===== config.mk =====
export PLATFORM = ihp-sg13g2
export DESIGN_NAME = if_id_queue
export DESIGN_NICKNAME = d
export VERILOG_FILES = /design/src/rtl/if_id_queue.sv
export SDC_FILE = /design/constraint.sdc
export NUM_CORES = 1
export LEC_CHECK = 0
export BUFFER_PORTS_ARGS = -buffer_cell sg13g2_buf_2
export CAP_MARGIN = 20
export CORE_MARGIN = 22
export CORE_UTILIZATION = 50
export DETAILED_ROUTE_END_ITERATION = 10
export GPL_TIMING_DRIVEN = 0
export PLACE_DENSITY = 0.75
export SYNTH_ARGS = -nofsm -noshare
export SYNTH_HDL_FRONTEND = slang
export SYNTH_SLANG_ARGS = --single-unit

===== constraint.sdc =====
create_clock -name clk -period 2.25 [get_ports clk]
set_clock_uncertainty 0.1 [all_clocks]
set_input_delay 0.45 -clock clk [delete_from_list [all_inputs] [get_ports clk]]
set_output_delay 0.45 -clock clk [all_outputs]
set_load 0.02 [all_outputs]

===== src/rtl/if_id_queue.sv =====
// rtl/if_id_queue.sv - fetch-to-decode instruction queue (optional same-cycle bypass via IF_ID_QUEUE_BYPASS_EN)
`ifndef WORD_ADDR_BUS
`define WORD_ADDR_BUS 31:0
`endif
`ifndef DATA_WIDTH_INSN
`define DATA_WIDTH_INSN 31:0
`endif

module if_id_queue #(
  parameter int DEPTH = 2
) (
  input  logic                        clk,
  input  logic                        reset,
  input  logic                        cpu_en,
  input  logic                        if_en,
  input  logic [`WORD_ADDR_BUS]       if_pc,
  input  logic [`DATA_WIDTH_INSN]     if_insn,
  output logic                        if_ready,
  input  logic                        br_taken,
  input  logic                        id_ready,
  output logic                        id_en,
  output logic [`WORD_ADDR_BUS]       id_pc,
  output logic [`DATA_WIDTH_INSN]     id_insn,
  output logic [$clog2(DEPTH):0]      q_cnt
);

  localparam int PW = $clog2(DEPTH);
  localparam int CW = PW + 1;
  localparam logic [CW-1:0] FULL_CNT = CW'(DEPTH);

  logic [`WORD_ADDR_BUS]   pc_mem   [DEPTH];
  logic [`DATA_WIDTH_INSN] insn_mem [DEPTH];

  logic [PW-1:0] wr_ptr_q, wr_ptr_d;
  logic [PW-1:0] rd_ptr_q, rd_ptr_d;
  logic [CW-1:0] cnt_q, cnt_d;

  logic empty, full, push_req, push, pop, byp;

  assign empty    = (cnt_q == '0);
  assign full     = (cnt_q == FULL_CNT);
  assign if_ready = cpu_en && !full;
  assign push_req = if_en && if_ready && !br_taken;

`ifdef IF_ID_QUEUE_BYPASS_EN
  // Empty queue forwards the fetch straight to decode; it is only stored if decode stalls.
  assign byp = empty && push_req;
`else
  assign byp = 1'b0;
`endif

  assign push  = push_req && !(byp && id_ready);
  assign pop   = cpu_en && !br_taken && !empty && id_ready;
  assign id_en = cpu_en && !br_taken && (!empty || byp);

  always_comb begin
    id_pc   = '0;
    id_insn = '0;
    if (id_en) begin
      if (byp) begin
        id_pc   = if_pc;
        id_insn = if_insn;
      end else begin
        id_pc   = pc_mem[rd_ptr_q];
        id_insn = insn_mem[rd_ptr_q];
      end
    end
  end

  always_comb begin
    wr_ptr_d = wr_ptr_q;
    rd_ptr_d = rd_ptr_q;
    cnt_d    = cnt_q;
    if (cpu_en) begin
      if (br_taken) begin
        wr_ptr_d = '0;
        rd_ptr_d = '0;
        cnt_d    = '0;
      end else begin
        if (push) wr_ptr_d = wr_ptr_q + 1'b1;
        if (pop)  rd_ptr_d = rd_ptr_q + 1'b1;
        case ({push, pop})
          2'b10:   cnt_d = cnt_q + 1'b1;
          2'b01:   cnt_d = cnt_q - 1'b1;
          default: cnt_d = cnt_q;
        endcase
      end
    end
  end

  always_ff @(posedge clk) begin
    if (reset) begin
      wr_ptr_q <= '0;
      rd_ptr_q <= '0;
      cnt_q    <= '0;
    end else begin
      wr_ptr_q <= wr_ptr_d;
      rd_ptr_q <= rd_ptr_d;
      cnt_q    <= cnt_d;
    end
  end

  // Storage needs no reset; push already excludes flush and stalled cycles.
  always_ff @(posedge clk) begin
    if (push && !reset) begin
      pc_mem[wr_ptr_q]   <= if_pc;
      insn_mem[wr_ptr_q] <= if_insn;
    end
  end

  assign q_cnt = cnt_q;

endmodule


==> metrics.md, run 1 <==
| Metric | Value |
|---|---|
| Max Cap Viol | `0` |
| Area of the multi-input gates | `4335 um2` |
| Fraction of layout cells with a size suffix above 1 | `24.18%` |
| Final worst slack | `0.1734 ns` |
| Crit path max-delay family | `buffers and inverters` |
| Min Tclk post-route | `2.077 ns` |
| Area of placed instances | `14,050 um2` |
| Power Dens Cells | `478.0 nW/um2` |
| All-layer global routing usage | `8.531%` |
| Crit path max-delay cell type | `buf_1` |
| Sequential area share after synthesis | `56.04%` |
| WP data arrival | `1.53 ns` |
| Final Hold Slack | `0.1790 ns` |
| Synth area leaders | `dfrbpq_1 56%, mux2_1 20%, a21oi_1 5.4%` |
| Initial antenna violation count | `0` |
| # setup viols final | `0` |
| Int Pwr | `6.217 mW` |
| Setup crit end | `id_insn[30]` |
| Sequential cell fraction of total power | `51.5%` |
| Placer Congestion | `0.5456` |
| Metal3 wire length | `10,170 um` |
| CP peak stage delay | `0.20 ns` |
| TritonCTS sink count | `133` |
| Clk network pwr share | `40.0%` |
| Worst-path cell chain | `buf_1 > buf_1 > buf_1 > buf_1 > a21oi_1 > nor2_1 > buf_2` |
| Clk slew on worst S/H paths | `0.03 ns` |
| Placement Setup Slack | `0.009214 ns` |
| DP Wirelength | `18,600 um` |
| Die height | `196.5 um` |
| Routed wire per std cell | `26.96 um` |
| WL final | `23,970 um` |
| R2r worst-path depth | `9` |
| Synthesis-to-finish area growth | `34.18%` |
| Clock Path Buffers | `3` |
| DRT antenna net count | `0` |
| # Taps | `0` |
| CTS HTree Levels | `5` |
| First DRT Iteration DRCs | `172` |
| CP Depth | `7` |
| Core Region | `23,010 um2` |
| Post-Syn Area | `11,630 um2` |
| Min-delay worst type | `in2reg` |
| Metal4 WL | `141 um` |
| I/O Pins | `138` |
| RSZ-0062 raised after global routing | `no` |
| Most frequent cells in the layout | `139 x buf_2, 133 x dfrbpq_1, 133 x tiehi` |
| Max-fanout violation count | `1` |
| Die area | `38,610 um2` |
| CTS Buf Count | `49` |
| Yosys top cell by area | `dfrbpq_1` |
| Yosys top cell area share | `56.04%` |
| Remaining DRCs | `0` |
| Placed cells | `835` |
| Nets@finish | `956` |
| Starting Density | `50.54%` |
| Critical path endpoint category | `output port` |
| CTS Hold Bufs | `0` |
| Peak supply drop | `10.31 mV` |
| Least-Margin Pin Slew | `0.5787 ns` |
| Critical R2R Capture | `pc_mem[0][19]` |
| Switching Share | `16.61%` |
| CTS tree | `done` |
| P_leak | `588.9 nW` |
| Final std cells w/o fill | `889` |
| Synth Register Bits | `133` |
| First-pass GRT wire length | `37,030 um` |
| Root buf cell | `buf_8` |
| Failing checks | `max-fanout violations` |
| Synth Instances | `534` |
| Crit share post-route | `92.29%` |
| Via density | `5.172` |
| Count of cell types in the netlist | `26` |
| Worst-Skew Late Latency | `0.37 ns` |
| Sequential cell area | `6516 um2` |
| # diodes | `0` |
| Top layer in use | `Metal4` |
| IO Port Bufs | `134` |
| Setup CP Type | `reg2out` |
| 1st-pass router iterations | `4` |
| Worst EP required | `1.70 ns` |
| GRT overflow | `0` |
| Rows | `40` |
| Buf/Inv on CP | `5` |
| Vias in the first global route | `5,179` |
| Metal2 wire length | `13,660 um` |
| Via count | `4,598` |
| Largest net degree at the start of global routing | `17` |
| Main synth FF type | `dfrbpq_1` |
| Crit path max fanout | `8` |
| Commonest non-fill, non-tap cell in the layout | `buf_2` |
| Reg2reg start | `q_cnt[1]` |
| Fin. Hold Viols | `0` |
| Rel. slew slack | `76.92%` |
| YS warnings | `1` |
| Reg-to-reg slack, setup | `0.21 ns` |
| Critical path's most frequent cell | `buf_1` |
| Combinational share of power | `8.5%` |
| CP Launch Type | `flop` |
| Status | `finished with violations` |
| Syn_area_per_cell | `21.77 um2` |
| Fill cells | `1,079` |
| Max Freq | `481.6 MHz` |
| Die width | `196.5 um` |
| Slew Limit Fails | `0` |
| Switching power | `1.238 mW` |
| Fin area | `15,600 um2` |
| Setup TNS | `0 ns` |
[sequential cells by signal, indices dropped and copies added, names as in the netlist, named ones only]
name,cells
pc_mem,64
insn_mem,64
rd_ptr_q,1
q_cnt,2
wr_ptr_q,1
[synth_stat cells (2+ instances only)]
| cell | n |
|---|---|
| xnor2_1 | 2 |
| nor2b_1 | 68 |
| mux2_2 | 4 |
| dfrbpq_1 | 133 |
| nand2b_1 | 8 |
| buf_1 | 22 |
| inv_1 | 2 |
| buf_8 | 9 |
| nor2_1 | 65 |
| o21ai_1 | 6 |
| mux2_1 | 125 |
| a21oi_1 | 69 |
| buf_16 | 8 |
[worst reg2reg max path, stage by stage (launching register included)]
cell and delay, ns:
dfrbpq_1 0.19, buf_4 0.12, nand2b_1 0.09, nand3_1 0.09, or3_2 0.13, buf_16 0.08, buf_1 0.45, buf_16 0.20
buf_1 0.25, mux2_1 0.23
[layout make-up]
type | instances | area share, %
sequential | 133 | 41.77
multi-input combinational | 357 | 27.79
clock buffer | 49 | 9.642
timing repair buffer | 169 | 9.514
tie | 133 | 6.187
buffer | 41 | 4.862
clock inverter | 5 | 0.1745
inverter | 2 | 0.06978
[power by group through the flow]
stage                     Sequential (mW)  Combinational [mW]  Clock [mW]
after global placement               3.84               0.591           0
after detailed placement             3.87               0.620           0
final                                3.84               0.630        2.99
after global routing                 3.87               0.697        3.14
after floorplan                      3.81               0.486           0
after CTS                            3.84               0.629        3.01
[kinds of logic after synthesis]
logic type	share of synthesized area [%]
muxes	20.19
other	0.06242
DFF	56.04
and+or+nand+nor	10.77
buffers and inverters	6.617
AOI/OAI and AO/OA	6.070
xor gates and xnor gates	0.2497
[per-layer routing]
layer / global-route usage, % / vias to the layer above
Metal5: 0 / -
Metal4: 0 / 0
Metal3: 12.99 / 35
Metal2: 22.17 / 2062
Metal1: - / 2501
[per-stage QoR]
step | util [%] | power (mW)
after floorplan | - | 4.301
after global placement | 59.98 | 4.432
after detailed placement | 61.09 | 4.486
after CTS | 67.75 | 7.482
after global routing | 67.81 | 7.711
final | 67.81 | 7.456
[worst min-delay path by stage]
stage,startpoint,end,slack [ns],depth (start not counted)
3_3_place_gp,pc_mem[0][25],pc_mem[0][25],0.21,1
3_5_place_dp,insn_mem[0][17],insn_mem[0][17],0.21,1
2_1_floorplan,insn_mem[0][0],insn_mem[0][0],0.20,1
6_report,if_pc[5],pc_mem[1][5],0.18,2
5_1_grt,if_insn[27],insn_mem[1][27],0.15,2
4_1_cts,if_pc[5],pc_mem[1][5],0.15,2
[what timing repair did]
item / in CTS / in global routing
pin swaps: 0 / 0
resized for setup: 1 / 5
setup buffers: 0 / 0
endpoints found under the hold margin: 0 / 0
endpoints found under the setup margin: 16 / 36
Note: power is estimated with default switching activity, not from simulation.
==> run 2: changes to the inputs <==
--- a/config.mk
+++ b/config.mk
@@ -7,6 +7,7 @@
 export LEC_CHECK = 0
 export BUFFER_PORTS_ARGS = -buffer_cell sg13g2_buf_2
 export CAP_MARGIN = 20
+export CORE_ASPECT_RATIO = 1.75
 export CORE_MARGIN = 22
 export CORE_UTILIZATION = 50
 export DETAILED_ROUTE_END_ITERATION = 10
==> run 2 against run 1 <==
The flow still finishes with violations (max-fanout violations); sequential cell count unchanged; total power is 0.26% lower; non-clock buffer count unchanged; worst hold slack better by 0.0038 ns; critical path type unchanged; largest cell class unchanged; largest power group unchanged.
==> metrics.md, run 2 (synthesis results as in run 1) <==
| Metric | Value |
|---|---|
| Min Tclk post-route | `2.114 ns` |
| Worst-Skew Late Latency | `0.36 ns` |
| Vias in the first global route | `5,210` |
| Critical path's most frequent cell | `buf_2` |
| Most frequent cells in the layout | `141 x buf_2, 133 x dfrbpq_1, 133 x tiehi` |
| WL final | `24,560 um` |
| Largest net degree at the start of global routing | `17` |
| Setup bufs post-CTS | `0` |
| Final Util | `67.86%` |
| CTS HTree Levels | `5` |
| Worst Hold End | `insn_mem[1][4]` |
| Crit path max-delay cell type | `dfrbpq_1` |
| Fin. Hold Viols | `0` |
| Fraction of layout cells with a size suffix above 1 | `24.30%` |
| DRT antenna net count | `0` |
| Nets@finish | `956` |
| 1st-pass router iterations | `4` |
| Synthesis-to-finish area growth | `34.14%` |
| Reg-to-reg slack, setup | `0.29 ns` |
| Metal4 WL | `640 um` |
| Clock Path Buffers | `3` |
| Root buf cell | `buf_8` |
| First-pass GRT wire length | `37,890 um` |
| Metal3 wire length | `10,530 um` |
| Slew Limit Fails | `0` |
| CTS tree | `done` |
| Max Freq | `473.1 MHz` |
| WHS Path Cells | `2` |
| RSZ-0062 raised after global routing | `no` |
| R2r worst-path depth | `9` |
| I/O Pins | `138` |
| Reg2reg start | `q_cnt[1]` |
| Critical R2R Capture | `insn_mem[0][24]` |
| Crit path max-delay family | `buffers and inverters` |
| CP Launch Type | `flop` |
| Crit share post-route | `93.94%` |
| Via density | `5.336` |
| # setup viols final | `0` |
| Max-fanout violation count | `1` |
| Status | `finished with violations` |
| Placed cells | `835` |
| Remaining DRCs | `0` |
| First DRT Iteration DRCs | `187` |
| Die width | `159.3 um` |
| P_leak | `590.8 nW` |
| GRT overflow | `0` |
| Setup CP Type | `reg2out` |
| Commonest non-fill, non-tap cell in the layout | `buf_2` |
| CP peak stage delay | `0.19 ns` |
| Setup TNS | `0 ns` |
| DP Wirelength | `19,520 um` |
| Via count | `4,744` |
| Fill cells | `1,059` |
| IO Port Bufs | `134` |
| Final std cells w/o fill | `889` |
| Power Dens Cells | `476.8 nW/um2` |
| TritonCTS sink count | `133` |
| All-layer global routing usage | `8.672%` |
| Rel. slew slack | `80.82%` |
| Final worst slack | `0.1363 ns` |
| Failing checks | `max-fanout violations` |
| Worst-path cell chain | `buf_4 > o21ai_1 > buf_1 > buf_2 > buf_2 > buf_1 > buf_2 > nor2_1 > buf_2` |
| Rows | `53` |
| # diodes | `0` |
| Placer Congestion | `0.5660` |
| Starting Density | `50.59%` |
| Placement Setup Slack | `0.05796 ns` |
| Fin area | `15,600 um2` |
| Clk slew on worst S/H paths | `0.02 ns` |
| Worst EP required | `1.70 ns` |
| Buf/Inv on CP | `7` |
| Metal2 wire length | `13,390 um` |
| Initial antenna violation count | `0` |
| Area of placed instances | `14,050 um2` |
| WP data arrival | `1.56 ns` |
| Core Region | `22,980 um2` |
| Final Hold Slack | `0.1828 ns` |
| Die area | `39,140 um2` |
| CTS Hold Bufs | `0` |
| Final Power | `7.437 mW` |
| Crit path max fanout | `8` |
| Die height | `245.7 um` |
| Min-delay worst type | `in2reg` |
| Max Cap Viol | `0` |
| # Taps | `0` |
| Peak supply drop | `4.473 mV` |
| Worst hold start | `if_insn[4]` |
| Routed wire per std cell | `27.63 um` |
| Critical path endpoint category | `output port` |
| CTS Buf Count | `49` |
| Least-Margin Pin Slew | `0.4808 ns` |
-- run 2: cell count changes in the layout (fill, tap and decap cells not counted) --
| cell | delta |
|---|---|
| buf_4 | -1 |
| buf_2 | +2 |
| buf_1 | -1 |
-- run 2: cell type report --
class	count	area, um2	area share, %
plain buffers	41	758.4	4.863
multi-input cells	357	4335	27.79
flip-flops and latches	133	6516	41.78
clock inverters	5	27.22	0.1745
inverters	2	10.89	0.06980
repair buffers	169	1481	9.493
clock buffers	49	1504	9.644
tie cells	133	965.3	6.189
-- run 2: repair_timing --
item / CTS / global route
gates resized for setup: 1 / 5
cloned: 0 / 0
pin swaps: 0 / 0
setup endpoints to repair: 31 / 34
-- run 2: how the worst max path moves through the flow --
stage                     startpoint    endpoint  slack [ns]  cells past startpoint
after floorplan               cpu_en  id_insn[0]        0.57                      7
after global placement        cpu_en  id_insn[7]        0.27                      8
after detailed placement      cpu_en  id_insn[3]        0.06                     10
after CTS                   q_cnt[1]  id_insn[3]        0.02                      9
after global routing        q_cnt[1]  id_insn[3]       0.003                      9
final                       q_cnt[1]  id_insn[3]        0.14                      9
-- run 2: metal layers --
metal / vias to the layer above / track usage (%) / share of wire [%]
Metal5: - / 0 / 0
Metal4: 0 / 0.05775 / 2.6
Metal3: 74 / 12.98 / 43
Metal2: 2171 / 22.82 / 55
Metal1: 2499 / - / -
-- run 2: power breakdown --
part           total, mW  switching [mW]  internal (mW)
sequential          3.84           0.124           3.71
combinational      0.631           0.239          0.392
clock               2.97           0.858           2.11
total               7.44            1.22           6.22
==> run 3: changes to the inputs <==
--- a/config.mk
+++ b/config.mk
@@ -5,6 +5,7 @@
 export SDC_FILE = /design/constraint.sdc
 export NUM_CORES = 1
 export LEC_CHECK = 0
+export ABC_AREA = 1
 export BUFFER_PORTS_ARGS = -buffer_cell sg13g2_buf_2
 export CAP_MARGIN = 20
 export CORE_ASPECT_RATIO = 1.75
@@ -13,6 +14,7 @@
 export DETAILED_ROUTE_END_ITERATION = 10
 export GPL_TIMING_DRIVEN = 0
 export PLACE_DENSITY = 0.75
+export SLEW_MARGIN = 20
 export SYNTH_ARGS = -nofsm -noshare
 export SYNTH_HDL_FRONTEND = slang
 export SYNTH_SLANG_ARGS = --single-unit
==> constraint.sdc (replaced) <==
create_clock -name clk -period 2.25 [get_ports clk]
set_clock_uncertainty 0.1 [all_clocks]
set_input_delay 0.225 -clock clk [delete_from_list [all_inputs] [get_ports clk]]
set_output_delay 0.225 -clock clk [all_outputs]
set_load 0.02 [all_outputs]
==> run 3 against run 2 <==
The run still ends with max-fanout violations unresolved; clock power about the same; worst hold slack worse by 0.15 ns; total power about the same; design area is 8.9% higher; sequential power about the same; global-route usage grew 1.3 points; combinational power decreased by 2%; register-to-register slack worse by 0.06 ns; sequential cell count stayed put; setup slack gained 0.067 ns; synthesized area grew 1.5%; highest routed layer unchanged.
==> metrics.md, run 3 <==
| Metric | Value |
|---|---|
| Failing checks | `max-fanout violations` |
| Setup TNS | `0 ns` |
| # Taps | `0` |
| Min-delay worst type | `in2reg` |
| Yosys top cell by area | `dfrbpq_1` |
| Crit path max fanout | `8` |
| Fin. Hold Viols | `0` |
| # setup viols final | `0` |
| First DRT Iteration DRCs | `261` |
| DRT antenna net count | `0` |
| R2r worst-path depth | `11` |
| CTS HTree Levels | `5` |
| Core Region | `23,180 um2` |
| Via density | `5.130` |
| Largest net degree at the start of global routing | `17` |
| Nets@finish | `1,247` |
| TritonCTS sink count | `133` |
| 1st-pass router iterations | `4` |
| YS warnings | `1` |
| Max-fanout violation count | `1` |
| Metal4 WL | `1070 um` |
| Count leader, synth | `nand2_1` |
| Crit path max-delay family | `buffers and inverters` |
| Critical path's most frequent cell | `buf_1` |
| Die width | `160.1 um` |
| Setup CP Type | `reg2out` |
| Metal2 wire length | `15,130 um` |
| Most frequent cells in the layout | `264 x nand2_1, 144 x buf_2, 133 x dfrbpq_1, 133 x tiehi, 129 x o21ai_1` |
| IO Port Bufs | `136` |
| Peak supply drop | `8.835 mV` |
| I/O Pins | `138` |
| RSZ-0062 raised after global routing | `no` |
| Rel. slew slack | `74.75%` |
| CP Launch Type | `flop` |
| Synth top cells by count | `264 x nand2_1, 133 x dfrbpq_1, 129 x o21ai_1` |
| Starting Density | `50.93%` |
| Routed wire per std cell | `23.77 um` |
| Crit path max-delay cell type | `buf_1` |
| Status | `finished with violations` |
| WL final | `28,050 um` |
| CP peak stage delay | `0.23 ns` |
| Commonest non-fill, non-tap cell in the layout | `nand2_1` |
| Reg-to-reg slack, setup | `0.23 ns` |
| Power Dens Cells | `437.4 nW/um2` |
| Synthesis-to-finish area growth | `43.92%` |
| Max Cap Viol | `0` |
| Count of cell types in the netlist | `21` |
| GRT overflow | `0` |
| Final Util | `73.30%` |
| Post-Syn Area | `11,800 um2` |
| All-layer global routing usage | `9.928%` |
| Worst EP required | `1.92 ns` |
| Synth area leaders | `dfrbpq_1 55%, nand2_1 16%, o21ai_1 9.9%` |
| Main synth FF type | `dfrbpq_1` |
| Worst-path cell chain | `buf_1 > buf_1 > buf_1 > buf_1 > nand2_1 > a21oi_1 > buf_2` |
| WP data arrival | `1.72 ns` |
| First-pass GRT wire length | `43,960 um` |
| Slew Limit Fails | `0` |
| CTS Buf Count | `49` |
| CTS tree | `done` |
| Die area | `39,590 um2` |
| Rows | `53` |
| Crit share post-route | `90.96%` |
| Syn_area_per_cell | `15.91 um2` |
| Yosys top cell area share | `55.20%` |
| Fraction of layout cells with a size suffix above 1 | `19.58%` |
| Placer Congestion | `0.5349` |
| Synth Register Bits | `133` |
| P_leak | `522.8 nW` |
| Reg2reg start | `q_cnt[0]` |
| Min Tclk post-route | `2.047 ns` |
| Synth Instances | `742` |
| Clk slew on worst S/H paths | `0.02 ns` |
| Sequential area share after synthesis | `55.20%` |
| Via count | `6,053` |
| Die height | `247.2 um` |
| Metal3 wire length | `11,850 um` |
| CP Depth | `7` |
| # diodes | `0` |
| Critical R2R Capture | `pc_mem[0][23]` |
| Least-Margin Pin Slew | `0.6331 ns` |
| Setup crit end | `id_insn[1]` |
| Root buf cell | `buf_8` |
| Max Freq | `488.6 MHz` |
| Critical path endpoint category | `output port` |
| Buf/Inv on CP | `5` |
| DP Wirelength | `20,620 um` |
| Initial antenna violation count | `0` |
| Setup bufs post-CTS | `0` |
| Worst-Skew Late Latency | `0.36 ns` |
| Clock Path Buffers | `3` |
| Remaining DRCs | `0` |
| WHS Path Cells | `5` |
| Vias in the first global route | `6,325` |
## run 3: layout make-up
| type | instances | area, um2 |
|---|---|---|
| sequential | 133 | 6516 |
| fill | 1037 | 6189 |
| inverter | 75 | 415.5 |
| clock inverter | 5 | 27.22 |
| clock buffer | 49 | 1504 |
| multi-input combinational | 484 | 3937 |
| tie | 133 | 965.3 |
| timing repair buffer | 252 | 2687 |
| buffer | 49 | 934.4 |
## run 3: cell families (layout without fill, tap and decap cells)
family,after synthesis,count (layout),share of synthesized area [%]
compound gates,199,199,15.30
buf+inv,124,430,11.42
xor+xnor,1,1,0.1230
flops,133,133,55.20
simple gates,284,284,17.89
other cells,1,133,0.06149
## run 3: tightest hold or removal path: cells and delay by family
kind | cells | cell delay [ns]
simple gates | 4 | 0.16
buf+inv | 1 | 0.08
## run 3: worst min path at each step
| stage | start | end | slack (ns) |
|---|---|---|---|
| floorplan | insn_mem[0][0] | insn_mem[0][0] | 0.17 |
| global placement | pc_mem[0][24] | pc_mem[0][24] | 0.18 |
| detailed placement | pc_mem[1][17] | pc_mem[1][17] | 0.18 |
| CTS | cpu_en | q_cnt[1] | 0.006 |
| global route | cpu_en | q_cnt[0] | 0.02 |
| finish | cpu_en | q_cnt[1] | 0.03 |
## run 3: layer usage
layer	share of wire (%)	global-route usage (%)	vias to the layer above
Metal5	0	0	-
Metal1	-	-	3219
Metal3	42	14.65	148
Metal4	3.8	0.1605	0
Metal2	54	26.30	2686
## run 3: report_power, final
group | internal, mW | total, mW | switching, mW
Combinational | 0.298 | 0.619 | 0.321
Sequential | 3.71 | 3.83 | 0.122
Clock | 2.11 | 2.98 | 0.869
## run 3: timing repair
action	in CTS	in global routing
gates resized for setup	1	3
endpoints found under the hold margin	132	0
hold buffers	67	0
setup endpoints to repair	1	7
## run 3: through the flow
step / power (mW) / worst slack (ns) / hold slack [ns] / area (um2) / instances
4_1_cts: 7.440 / 0.06805 / 0.006059 / 16980 / 1180
3_3_place_gp: 4.343 / 0.5784 / 0.1763 / 13990 / 1010
3_5_place_dp: 4.381 / 0.1763 / 0.1801 / 14350 / 1059
5_1_grt: 7.683 / 0.04679 / 0.01932 / 16990 / 1180
2_1_floorplan: 4.192 / 0.8880 / 0.1663 / 12760 / 874
6_report: 7.430 / 0.2034 / 0.02893 / 16990 / 1180
